File: src/rtl/ifu_rd_port.sv
// ifu_rd_port: fetch-stage read port; turns one-cycle read commands into single-word bus reads.
// Optional IFU_LAST_FETCH_BYPASS_EN: a repeat fetch of the last good address is served without a bus access.
module ifu_rd_port #(
    parameter int ADDR_WIDTH     = 32,
    parameter int DATA_WIDTH     = 32,
    parameter int TIMEOUT_CYCLES = 256
) (
    input  logic                  clk,
    input  logic                  nrst,
    input  logic [ADDR_WIDTH-1:0] i_addr,
    input  logic                  i_rd_cmd,
    output logic [DATA_WIDTH-1:0] o_instr_dat,
    output logic                  o_busy,
    output logic                  o_err_align,
    output logic                  o_err_bus,
    output logic [ADDR_WIDTH-1:0] o_MAddr,
    output logic [2:0]            o_MCmd,
    output logic [3:0]            o_MByteEn,
    input  logic                  i_SCmdAccept,
    input  logic [DATA_WIDTH-1:0] i_SData,
    input  logic [1:0]            i_SResp
);
    localparam int CW = (TIMEOUT_CYCLES > 0) ? $clog2(TIMEOUT_CYCLES + 1) : 1;
    localparam logic [2:0] MCMD_IDLE = 3'b000;
    localparam logic [2:0] MCMD_READ = 3'b010;

    typedef enum logic [1:0] {IDLE, CMD, RESP} state_t;

    state_t        state, state_nx;
    logic [CW-1:0] cnt;
    logic          hit, cmd_idle, start, align_err, resp_en, resp_ok, resp_err, tmo, fail;

`ifdef IFU_LAST_FETCH_BYPASS_EN
    logic [ADDR_WIDTH-1:0] tag;
    logic                  tag_vld;

    assign hit = tag_vld && tag == i_addr;

    always_ff @(posedge clk or negedge nrst) begin
        if (!nrst) begin
            tag     <= '0;
            tag_vld <= 1'b0;
        end else if (resp_ok) begin
            tag     <= o_MAddr;
            tag_vld <= 1'b1;
        end else if (align_err || fail) begin
            tag_vld <= 1'b0;
        end
    end
`else
    assign hit = 1'b0;
`endif

    always_comb begin
        cmd_idle  = state == IDLE && i_rd_cmd;
        start     = cmd_idle && i_addr[1:0] == 2'b00 && !hit;
        align_err = cmd_idle && i_addr[1:0] != 2'b00;
        // a response arriving together with the accept is taken immediately
        resp_en   = state == RESP || (state == CMD && i_SCmdAccept);
        resp_ok   = resp_en && i_SResp == 2'b01;
        resp_err  = resp_en && i_SResp[1];
        tmo       = TIMEOUT_CYCLES != 0 && state != IDLE && cnt == CW'(TIMEOUT_CYCLES - 1);
        fail      = resp_err || (tmo && !resp_ok);
        state_nx  = start ? CMD :
                    (resp_ok || fail) ? IDLE :
                    (state == CMD && i_SCmdAccept) ? RESP : state;
        o_busy    = state != IDLE || start;
        o_MCmd    = state == CMD ? MCMD_READ : MCMD_IDLE;
        o_MByteEn = state == CMD ? 4'hF : 4'h0;
    end

    always_ff @(posedge clk or negedge nrst) begin
        if (!nrst) state <= IDLE;
        else       state <= state_nx;
    end

    always_ff @(posedge clk or negedge nrst) begin
        if (!nrst) begin
            cnt         <= '0;
            o_instr_dat <= '0;
            o_err_align <= 1'b0;
            o_err_bus   <= 1'b0;
            o_MAddr     <= '0;
        end else begin
            cnt <= start ? '0 : (state != IDLE ? cnt + 1'b1 : cnt);
            if (start) begin
                o_MAddr     <= i_addr;
                o_err_align <= 1'b0;
                o_err_bus   <= 1'b0;
            end
            if (align_err) begin
                o_err_align <= 1'b1;
                o_err_bus   <= 1'b0;
                o_instr_dat <= '0;
            end
            if (resp_ok) begin
                o_instr_dat <= i_SData;
            end else if (fail) begin
                o_err_bus   <= 1'b1;
                o_instr_dat <= '0;
            end
        end
    end
endmodule

File: config.mk
export PLATFORM = ihp-sg13g2
export DESIGN_NAME = ifu_rd_port
export DESIGN_NICKNAME = d
export VERILOG_FILES = /design/src/rtl/ifu_rd_port.sv
export SDC_FILE = /design/constraint.sdc
export NUM_CORES = 1
export LEC_CHECK = 0
export CORE_MARGIN = 35
export CORE_UTILIZATION = 51
export CTS_BUF_LIST = sg13g2_buf_16
export DETAILED_ROUTE_END_ITERATION = 6
export DONT_BUFFER_PORTS = 1
export PLACE_DENSITY = 0.81
export REMOVE_ABC_BUFFERS = 1
export SLEW_MARGIN = 15
export SYNTH_ARGS = -nofsm -noshare
export SYNTH_HDL_FRONTEND = slang
export SYNTH_SLANG_ARGS = --single-unit
File: constraint.sdc
create_clock -name clk -period 2 [get_ports clk]
set_input_delay 0.1 -clock clk [delete_from_list [all_inputs] [get_ports clk]]
set_output_delay 0.1 -clock clk [all_outputs]
set_load 0.03 [all_outputs]
==> metrics.log, run 1 <==
[metrics] area growth from synthesis to final layout: 11.7%
[metrics] final hold viol count: 0
[metrics] wire length per cell after detailed routing: 44.5 um
[metrics] worst vdd ir: 6.46 mV
[metrics] diodes inserted: 0
[metrics] hold buffer count at cts: 0
[metrics] Die Footprint: 0.0320 sq mm
[metrics] Total GRT Usage: 5.70%
[metrics] Overflow after GRT: 0
[metrics] Worst Setup Start Kind: flip-flop
[metrics] status: finished, violations left
[metrics] mapped cell area: 0.00606 sq mm
[metrics] Routed Antenna Nets: 0
[metrics] Reg2Reg Launch Point: cnt[4]$_DFFE_PN0P_
[metrics] post-layout total power: 0.00600 W
[metrics] crit path kind: reg -> reg
[metrics] number of clock sinks: 77
[metrics] flops & latches, synth: 77
[metrics] # DRC: 0
[metrics] worst hold path class: in -> async
[metrics] number of buffers added on ports: 0
[metrics] CTS H-tree lvls: 4
[metrics] Die Wd: 179 um
[metrics] Cells after Synth: 293
[metrics] post-synthesis average cell area: 20.7 sq um
[metrics] routed length on Metal3: 7570 um
[metrics] post-detailed-routing wire length: 13700 um
[metrics] clock slew at reported path FFs: 0.02 ns
[metrics] proportion of layout cells with a drive suffix above 1: 7.49%
[metrics] initial standard-cell utilization of the core: 52.7%
[metrics] Final HPWL DP: 11000 um
[metrics] post-cts repair resize count: 0
[metrics] violated checks: fanout limit
[metrics] Setup TNS Final: 0 ns
[metrics] via count normalized by instance count: 6.78
[metrics] Distinct cells, synth: 28
[metrics] sequential cell area fraction in the yosys report: 62.3%
[metrics] gp weighted congestion: 0.599
[metrics] Slew HR: 74.8%
[metrics] Floorplan Core Area: 0.0115 sq mm
[metrics] final worst path period need: 1.43 ns
[metrics] Metal4 wire length: 157 um
[metrics] Critical path origin: cnt[4]$_DFFE_PN0P_
[metrics] count of routing violations after the opening detailed-route iteration: 76
[metrics] clock skew: 0.00301 ns
[metrics] arrival time worst endpoint: 1.52 ns
[metrics] Synth Warn #: 1
[metrics] maximum count of clock buffers along a single path: 2
[metrics] number of nets in the finished design: 376
[metrics] number of placement rows: 28
[metrics] fill count: 536
[metrics] Final setup violation count: 0
[metrics] global-route wire length before repair: 19000 um
[metrics] Req. time, crit path: 2.09 ns
[metrics] Via Count: 2081
[metrics] number of well-tap cells placed: 0
[metrics] initial antenna violation count: 0
[metrics] clock tree from TritonCTS: done
[metrics] cell area power density: 886 mW/mm^2
[metrics] pins over their fanout limit: 1
[metrics] clock latency on the worst-skew pair: 0.21 ns
[metrics] Pre-antenna DRT Iters: 4
[metrics] critical path endpoint category: flip-flop
[metrics] IO Count: 144
[metrics] most frequently used flop master after synthesis: sg13g2_dfrbpq_1
[metrics] Num CTS Buffers: 17
[metrics] fraction of the cycle the final worst path needs: 71.6%
[metrics] cell at the root of the clock tree: sg13g2_buf_16
[metrics] maximum number of pins on one net before global-route repair: 78
[metrics] number of post-CTS setup repair buffers: 0
[metrics] static leakage power: 350 nW
[metrics] Routed Metal2 length: 5940 um
[metrics] overall die height: 179 um
[metrics] RSZ-0062 raised after global routing: false
[metrics] Fin Hold WS: 0.00198 ns
[metrics] count of maximum capacitance violations: 0
[metrics] pin slew with the least headroom to its limit: 0.633 ns
[metrics] achievable frequency: 0.698 GHz
[metrics] Final Max Tran Viols: 0
[metrics] Max Fanout on Critical Path: 8
[metrics] number of global-route vias before repair: 2245
## flip-flops by register name, indices dropped and copies added (netlist names)
| signal | cells |
|---|---|
| o_MAddr | 32 |
| o_instr_dat | 32 |
| cnt | 9 |
| state | 2 |
| o_err_align | 1 |
| o_err_bus | 1 |
## final timing paths
path | to | slack, ns | cells after the start
min in group clk | o_MAddr[28]$_DFFE_PN0P_ | 0.02 | 1
setup reg to reg | o_instr_dat[6]$_DFFE_PN0P_ | 0.57 | 6
hold / removal | o_MAddr[1]$_DFFE_PN0P_ | 0.002 | 0
max in group asynchronous | cnt[0]$_DFFE_PN0P_ | 1.95 | 0
hold reg to reg | cnt[6]$_DFFE_PN0P_ | 0.33 | 2
setup / recovery | o_instr_dat[6]$_DFFE_PN0P_ | 0.57 | 6
## layer usage
| metal | global-route usage (%) | part of all wire (%) | up-vias |
|---|---|---|---|
| Metal2 | 11.8 | 43 | 989 |
| Metal5 | 0 | 0 | - |
| Metal1 | - | - | 1059 |
| Metal4 | 0 | 1.1 | 0 |
| Metal3 | 11.0 | 55 | 33 |
## worst max-delay path, cell delays in order, from the launching register on
cell             delay, ns
sg13g2_dfrbpq_1       0.20
sg13g2_nand4_1        0.24
sg13g2_nor4_2         0.27
sg13g2_nor3_2         0.13
sg13g2_buf_1          0.16
sg13g2_buf_1          0.17
sg13g2_a21o_1         0.14
## layout by cell type (no fill, tap or decap), drive strengths merged, types with 2 or more instances in the layout
cell | Yosys | layout
a21o | 34 | 34
nand4 | 3 | 3
o21ai | 3 | 3
mux2 | 30 | 30
xnor2 | 4 | 4
nor2 | 15 | 15
nor3 | 37 | 37
nand3 | 3 | 3
tielo | 1 | 2
inv | 38 | 41
dfrbpq | 77 | 77
nand2 | 4 | 4
buf | 23 | 33
nand2b | 3 | 3
and2 | 5 | 5
nand3b | 2 | 2
xor2 | 4 | 4
nor4 | 2 | 2
## cells in the mapped netlist (4+ instances only)
library cell,n,share of area [%]
sg13g2_buf_2,4,0.60
sg13g2_dfrbpq_1,77,62
sg13g2_nand2_1,4,0.48
sg13g2_and2_1,5,0.75
sg13g2_buf_1,16,1.9
sg13g2_xnor2_1,4,0.96
sg13g2_nor3_1,36,5.4
sg13g2_xor2_1,4,0.96
sg13g2_inv_1,38,3.4
sg13g2_mux2_1,30,9.0
sg13g2_nor2_1,14,1.7
sg13g2_a21o_1,34,7.1
## report_power, final
part / switching (W) / total (W) / internal (W)
clock: 0.000477 / 0.00171 / 0.00123
sequential: 0.000788 / 0.00366 / 0.00287
combinational: 0.000305 / 0.000631 / 0.000326
total: 0.00157 / 0.00600 / 0.00443
## area by class of cell
class | instances | area, sq um | area share [%]
flip-flops and latches | 77 | 3770 | 55.8
clock buffers | 17 | 771 | 11.4
multi-input cells | 154 | 1850 | 27.3
repair buffers | 16 | 138 | 2.04
tie cells | 2 | 14.5 | 0.215
clock inverters | 3 | 16.3 | 0.241
inverters | 38 | 207 | 3.06
## stage by stage
step	instances	setup WS, ns	utilization, %	cell area [sq um]
finish	307	0.567	58.9	6770
detailed placement	287	0.597	52.1	5980
global route	307	0.426	58.9	6770
floorplan	271	0.0555	-	5840
CTS	307	0.572	58.9	6770
global placement	287	0.676	52.1	5980
## logic make-up after synthesis
| group | share of synthesized area (%) |
|---|---|
| buffers and inverters | 7.10 |
| multiplexers | 8.99 |
| other | 0.120 |
| AO/OA/AOI/OAI | 8.15 |
| XOR/XNOR | 1.92 |
| flip-flops | 62.3 |
| AND/OR/NAND/NOR | 11.4 |
No activity file was read; power rests on OpenSTA's default activity.
==> run 2, diff against run 1 <==
--- a/config.mk
+++ b/config.mk
@@ -10,7 +10,7 @@
 export CTS_BUF_LIST = sg13g2_buf_16
 export DETAILED_ROUTE_END_ITERATION = 6
 export DONT_BUFFER_PORTS = 1
-export PLACE_DENSITY = 0.81
+export PLACE_DENSITY = 0.83
 export REMOVE_ABC_BUFFERS = 1
 export SLEW_MARGIN = 15
 export SYNTH_ARGS = -nofsm -noshare
==> constraint.sdc (replaced) <==
create_clock -name clk -period 1.23 [get_ports clk]
set_input_delay 0.0615 -clock clk [delete_from_list [all_inputs] [get_ports clk]]
set_output_delay 0.0615 -clock clk [all_outputs]
set_load 0.03 [all_outputs]
==> metrics.log, run 2 (synthesized netlist as in run 1, its figures left out) <==
[metrics] setup slack of the worst register-to-register path: 0.07 ns (-0.49 ns)
[metrics] Metal4 wire length: 314 um (+100%)
[metrics] depth of the critical timing path with buffers and inverters included: 5 (-1)
[metrics] number of placement rows: 28 (unchanged)
[metrics] clock skew: 0.00314 ns (+0.000131 ns)
[metrics] Via Count: 2395 (+15%)
[metrics] largest delay contributor family on the critical path: simple AND/OR/NAND/NOR gates
[metrics] Buf+Inv Stages, Crit Path: 1 (-1)
[metrics] post-route core utilization: 66.3% (+7.3 points)
[metrics] arrival time worst endpoint: 1.25 ns (-0.27 ns)
[metrics] peak per-stage delay on the critical path: 0.25 ns (-0.02 ns)
[metrics] Req. time, crit path: 1.32 ns (-0.77 ns)
[metrics] worst-path cell with the longest stage delay: sg13g2_dfrbpq_1
[metrics] HP Start: i_SResp[1]
[metrics] crit path kind: reg -> reg
[metrics] IO Count: 144 (unchanged)
[metrics] fill count: 477 (-11%)
[metrics] final hold viol count: 0 (unchanged)
[metrics] initial standard-cell utilization of the core: 52.7% (unchanged)
[metrics] # DRC: 0 (unchanged)
[metrics] static leakage power: 317 nW (-9.7%)
[metrics] diodes inserted: 0 (unchanged)
[metrics] number of buffers added on ports: 0 (unchanged)
[metrics] Pre-antenna DRT Iters: 4 (unchanged)
[metrics] hold path depth: 2
[metrics] status: finished, violations left
[metrics] global-route wire length before repair: 20400 um (+7.7%)
[metrics] final worst path period need: 1.16 ns (-0.277 ns)
[metrics] pin slew with the least headroom to its limit: 0.882 ns (+0.250 ns)
[metrics] violated checks: fanout limit
[metrics] clock tree from TritonCTS: done
[metrics] Die Footprint: 0.0320 sq mm (unchanged)
[metrics] count of placed standard cells in the final layout, fillers left out: 364 (+19%)
[metrics] number of post-CTS setup repair buffers: 0 (unchanged)
[metrics] CTS H-tree lvls: 4 (unchanged)
[metrics] fraction of the cycle the final worst path needs: 94.0% (+22 points)
[metrics] number of well-tap cells placed: 0 (unchanged)
[metrics] number of nets in the finished design: 433 (+15%)
[metrics] proportion of layout cells with a drive suffix above 1: 8.52% (+1.0 points)
[metrics] Final setup violation count: 0 (unchanged)
[metrics] instance count after placement with tap cells included: 295 (+2.8%)
[metrics] count of maximum capacitance violations: 0 (unchanged)
[metrics] Fin Hold WS: 0.0118 ns (+0.00985 ns)
[metrics] most common cell after layout, fill and taps aside: sg13g2_dfrbpq_1
[metrics] worst vdd ir: 9.89 mV (+53%)
[metrics] Total GRT Usage: 6.13% (+0.43 points)
[metrics] critical path endpoint category: flip-flop
[metrics] via count normalized by instance count: 6.58 (-2.9%)
[metrics] Critical path origin: state[1]$_DFFE_PN0P_
[metrics] top library cells by usage in the layout, fill and taps aside: sg13g2_dfrbpq_1 (77), sg13g2_dlygate4sd3_1 (42), sg13g2_inv_1 (41), sg13g2_nor3_1 (36), sg13g2_a21o_1 (33)
[metrics] Max Fanout on Critical Path: 7 (-1)
[metrics] cell at the root of the clock tree: sg13g2_buf_16
[metrics] Routed Metal2 length: 6850 um (+15%)
[metrics] post-detailed-routing wire length: 15500 um (+13%)
[metrics] clock slew at reported path FFs: 0.02 ns (about the same)
[metrics] maximum number of pins on one net before global-route repair: 60 (-23%)
[metrics] routed length on Metal3: 8290 um (+9.6%)
[metrics] Routed Antenna Nets: 0 (unchanged)
[metrics] gp weighted congestion: 0.604 (+0.87%)
[metrics] number of clock sinks: 77 (unchanged)
[metrics] achievable frequency: 0.865 GHz (+24%)
[metrics] ordered list of cells on the worst path: nand3b_1 -> a22oi_1 -> nor3_2 -> buf_1 -> a21o_1
[metrics] wire length per cell after detailed routing: 42.4 um (-4.6%)
[metrics] Final HPWL DP: 11000 um (+0.68%)
[metrics] pins over their fanout limit: 3 (+2)
[metrics] maximum count of clock buffers along a single path: 2 (unchanged)
[metrics] count of routing violations after the opening detailed-route iteration: 81 (+6.6%)
[metrics] Worst Setup Start Kind: flip-flop
[metrics] Slew HR: 64.8% (-10 points)
[metrics] initial antenna violation count: 0 (unchanged)
[metrics] post-layout total power: 0.00998 W (+66%)
[metrics] overall die height: 179 um (unchanged)
[metrics] worst hold path class: in -> reg
[metrics] clock latency on the worst-skew pair: 0.21 ns (about the same)
[metrics] number of global-route vias before repair: 2422 (+7.9%)
[metrics] Die Wd: 179 um (unchanged)
[metrics] RSZ-0062 raised after global routing: false
[metrics] Setup TNS Final: 0 ns (unchanged)
[metrics] Overflow after GRT: 0 (unchanged)
[metrics] cell area power density: 1310 mW/mm^2 (+48%)
[metrics] area growth from synthesis to final layout: 25.6%
[metrics] Num CTS Buffers: 17 (unchanged)
[metrics] Reg2Reg Launch Point: state[1]$_DFFE_PN0P_
[metrics] worst reg2reg path depth: 5 (-1)
[metrics] Final Max Tran Viols: 0 (unchanged)
[metrics] Floorplan Core Area: 0.0115 sq mm (unchanged)
[metrics] Largest regs: o_MAddr x32, o_instr_dat x32, cnt x9
run 2: cell count changes in the layout (fill, tap and decap cells not counted), moves of 2 or more:
cell                  before  now
sg13g2_buf_1              13   23
sg13g2_buf_2               0    4
sg13g2_buf_8               0    2
sg13g2_dlygate4sd3_1       0   42
run 2: per-layer routing:
| layer | track usage, % | vias up | share of wire, % |
|---|---|---|---|
| Metal5 | 0 | - | 0 |
| Metal3 | 11.4 | 55 | 54 |
| Metal4 | 0.0279 | 0 | 2.0 |
| Metal2 | 13.2 | 1168 | 44 |
| Metal1 | - | 1172 | - |
run 2: worst paths after layout:
path	to
setup reg to reg	o_instr_dat[7]$_DFFE_PN0P_
max in group asynchronous	o_instr_dat[7]$_DFFE_PN0P_
setup / recovery	o_instr_dat[7]$_DFFE_PN0P_
hold / removal	o_instr_dat[10]$_DFFE_PN0P_
hold reg to reg	cnt[6]$_DFFE_PN0P_
min in group asynchronous	o_MAddr[26]$_DFFE_PN0P_
run 2: cell type report:
type	instances	area, sq um	share of cell area, %
clock inverter	3	16.3	0.215
timing repair buffer	73	965	12.7
clock buffer	17	771	10.1
sequential	77	3770	49.6
multi-input combinational	154	1860	24.5
inverter	38	207	2.72
tie	2	14.5	0.191
run 2: timing repair:
item | in CTS | in global routing
gates resized for setup | 0 | 5
hold buffers | 40 | 2
hold endpoints to repair | 68 | 25
endpoints found under the setup margin | 0 | 18
run 2: where the power goes:
part	switching (W)	total, W	internal, W
combinational	0.000580	0.00123	0.000646
sequential	0.00131	0.00598	0.00467
clock	0.000775	0.00277	0.00200
total	0.00266	0.00998	0.00731
run 2: stage by stage:
step	setup slack [ns]	area, sq um
global placement	0.158	6070
CTS	0.0504	7510
floorplan	-0.676	5840
detailed placement	0.0683	6070
finish	0.0737	7610
global route	0.00240	7610
==> run 3, diff against run 2 <==
--- a/config.mk
+++ b/config.mk
@@ -7,7 +7,6 @@
 export LEC_CHECK = 0
 export CORE_MARGIN = 35
 export CORE_UTILIZATION = 51
-export CTS_BUF_LIST = sg13g2_buf_16
 export DETAILED_ROUTE_END_ITERATION = 6
 export DONT_BUFFER_PORTS = 1
 export PLACE_DENSITY = 0.83
==> metrics.log, run 3 (synthesized netlist as in run 1, its figures left out) <==
[metrics] number of buffers added on ports: 0 (unchanged)
[metrics] internal power component: 0.00635 W (-13%)
[metrics] Largest regs: o_MAddr x32, o_instr_dat x32, cnt x9
[metrics] post-route core utilization: 67.0% (+0.68 points)
[metrics] Routed Antenna Nets: 0 (unchanged)
[metrics] gp weighted congestion: 0.604 (unchanged)
[metrics] worst slack, placed: 0.0683 ns (unchanged)
[metrics] achievable frequency: 0.869 GHz (+0.53%)
[metrics] initial antenna violation count: 0 (unchanged)
[metrics] maximum count of clock buffers along a single path: 2 (unchanged)
[metrics] violated checks: hold timing, fanout limit
[metrics] Final Max Tran Viols: 0 (unchanged)
[metrics] overall die height: 179 um (unchanged)
[metrics] Overflow after GRT: 0 (unchanged)
[metrics] worst vdd ir: 8.31 mV (-16%)
[metrics] clock slew at reported path FFs: 0.03 ns (about the same)
[metrics] sequential cell area: 0.00377 sq mm (unchanged)
[metrics] Slew HR: 87.3% (+22 points)
[metrics] fill count: 460 (-3.6%)
[metrics] count of routing violations after the opening detailed-route iteration: 129 (+59%)
[metrics] Pre-antenna DRT Iters: 4 (unchanged)
[metrics] pin slew with the least headroom to its limit: 0.319 ns (-0.563 ns)
[metrics] count of placed standard cells in the final layout, fillers left out: 392 (+7.7%)
[metrics] via count normalized by instance count: 6.25 (-5.0%)
[metrics] Die Wd: 179 um (unchanged)
[metrics] number of clock sinks: 77 (unchanged)
[metrics] Floorplan Core Area: 0.0115 sq mm (unchanged)
[metrics] multi-input gate area in the final layout: 0.00185 sq mm (-0.58%)
[metrics] Die Footprint: 0.0320 sq mm (unchanged)
[metrics] count of maximum capacitance violations: 0 (unchanged)
[metrics] Req. time, crit path: 1.44 ns (+0.12 ns)
[metrics] finished layout cell area: 0.00769 sq mm (+1.0%)
[metrics] Final HPWL DP: 11000 um (unchanged)
[metrics] most common cell after layout, fill and taps aside: sg13g2_dfrbpq_1
[metrics] Via Count: 2451 (+2.3%)
[metrics] number of nets in the finished design: 461 (+6.5%)
[metrics] CTS H-tree lvls: 4 (unchanged)
[metrics] Worst Setup Start Kind: flip-flop
[metrics] number of global-route vias before repair: 2541 (+4.9%)
[metrics] critical path endpoint category: flip-flop
[metrics] combinational share of power: 14.4% (+2.1 points)
[metrics] Fin Hold WS: -0.161 ns (-0.173 ns)
[metrics] initial standard-cell utilization of the core: 52.7% (unchanged)
[metrics] # DRC: 0 (unchanged)
[metrics] arrival time worst endpoint: 1.36 ns (+0.11 ns)
[metrics] global-route wire length before repair: 21800 um (+6.9%)
[metrics] clock skew: 0.00408 ns (+0.000937 ns)
[metrics] number of well-tap cells placed: 0 (unchanged)
[metrics] IO Count: 144 (unchanged)
[metrics] Num CTS Buffers: 17 (unchanged)
[metrics] post-detailed-routing wire length: 16200 um (+4.6%)
[metrics] final hold viol count: 77 (+77)
[metrics] static leakage power: 314 nW (-0.84%)
[metrics] diodes inserted: 0 (unchanged)
[metrics] RSZ-0062 raised after global routing: false
[metrics] Final setup violation count: 0 (unchanged)
[metrics] maximum number of pins on one net before global-route repair: 78 (+30%)
[metrics] fraction of power spent switching nets: 28.2% (+1.5 points)
[metrics] cell area power density: 1150 mW/mm^2 (-12%)
[metrics] status: finished, violations left
[metrics] clock latency on the worst-skew pair: 0.33 ns (+0.12 ns)
[metrics] fraction of the cycle the final worst path needs: 93.5% (-0.50 points)
[metrics] worst hold path class: in -> async
[metrics] Total GRT Usage: 6.58% (+0.45 points)
[metrics] top library cells by usage in the layout, fill and taps aside: sg13g2_dfrbpq_1 (77), sg13g2_dlygate4sd3_1 (71), sg13g2_inv_1 (41), sg13g2_nor3_1 (36), sg13g2_a21o_1 (33)
[metrics] area growth from synthesis to final layout: 26.9%
[metrics] cell area after placement: 0.00607 sq mm (unchanged)
[metrics] pins over their fanout limit: 1 (-2)
[metrics] number of placement rows: 28 (unchanged)
[metrics] power dissipated by switching net loads: 0.00250 W (-6.1%)
[metrics] post-layout total power: 0.00885 W (-11%)
[metrics] crit path kind: reg -> reg
[metrics] wire length per cell after detailed routing: 41.2 um (-2.9%)
[metrics] Max Fanout on Critical Path: 7 (unchanged)
[metrics] final worst path period need: 1.15 ns (-0.00613 ns)
[metrics] cell at the root of the clock tree: sg13g2_buf_4
[metrics] clock tree from TritonCTS: done
[metrics] proportion of layout cells with a drive suffix above 1: 7.91% (-0.61 points)
[metrics] Flop pwr share: 67.4% (+7.5 points)
[metrics] instance count after placement with tap cells included: 295 (unchanged)
[metrics] clock power share: 18.2% (-9.6 points)
[metrics] post-route setup slack: 0.0798 ns (+0.00613 ns)
## run 3: final cells by class
cell class	count	share of cell area, %
Clock inverter	3	0.212
Clock buffer	17	5.10
Tie cell	2	0.189
Inverter	38	2.69
Timing Repair Buffer	101	18.6
Sequential cell	77	49.1
Multi-Input combinational cell	154	24.1
## run 3: path summary, 6_finish.rpt
path	endpoint	depth (start not counted)	start	slack, ns
worst min register to register	cnt[8]$_DFFE_PN0P_	2	cnt[7]$_DFFE_PN0P_	0.34
min in group clk	cnt[8]$_DFFE_PN0P_	3	i_addr[0]	0.05
max in group asynchronous	state[1]$_DFFE_PN0P_	0	nrst	1.33
worst min-delay path	o_MAddr[14]$_DFFE_PN0P_	0	nrst	-0.16
worst max register to register	o_instr_dat[7]$_DFFE_PN0P_	5	state[0]$_DFFE_PN0P_	0.08
worst max-delay path	o_instr_dat[7]$_DFFE_PN0P_	5	state[0]$_DFFE_PN0P_	0.08
## run 3: timing repair
action | in CTS | in global routing
hold buffers | 70 | 1
endpoints found under the hold margin | 143 | 78
gates resized for setup | 1 | 4
setup buffers | 0 | 1
pin swaps | 0 | 2
endpoints found under the setup margin | 1 | 16
## run 3: power by group through the flow
stage / combinational (W) / sequential [W] / clock (W)
4_1_cts: 0.00123 / 0.00599 / 0.00163
5_1_grt: 0.00139 / 0.00607 / 0.00173
3_5_place_dp: 0.00109 / 0.00600 / 0
6_report: 0.00127 / 0.00597 / 0.00161
2_1_floorplan: 0.000830 / 0.00570 / 0
3_3_place_gp: 0.00103 / 0.00601 / 0
## run 3: through the flow
step / setup TNS [ns] / hold slack (ns)
finish: 0 / -0.161
global route: 0 / -0.164
CTS: 0 / -0.134
detailed placement: 0 / 0.194
global placement: 0 / 0.194
floorplan: -21.60 / 0.159
## run 3: layer usage
| metal | routed length (um) | vias up | track usage, % |
|---|---|---|---|
| Metal5 | 0 | - | 0 |
| Metal3 | 8080 | 33 | 11.4 |
| Metal4 | 155 | 0 | 0 |
| Metal1 | - | 1228 | - |
| Metal2 | 7920 | 1190 | 15.3 |
## run 3: critical path, cell delays in order (launching register included)
cell and delay, ns:
sg13g2_dfrbpq_1 0.25, sg13g2_nand2b_1 0.13, sg13g2_a22oi_1 0.10, sg13g2_nor3_2 0.21, sg13g2_buf_1 0.20, sg13g2_a21o_1 0.14
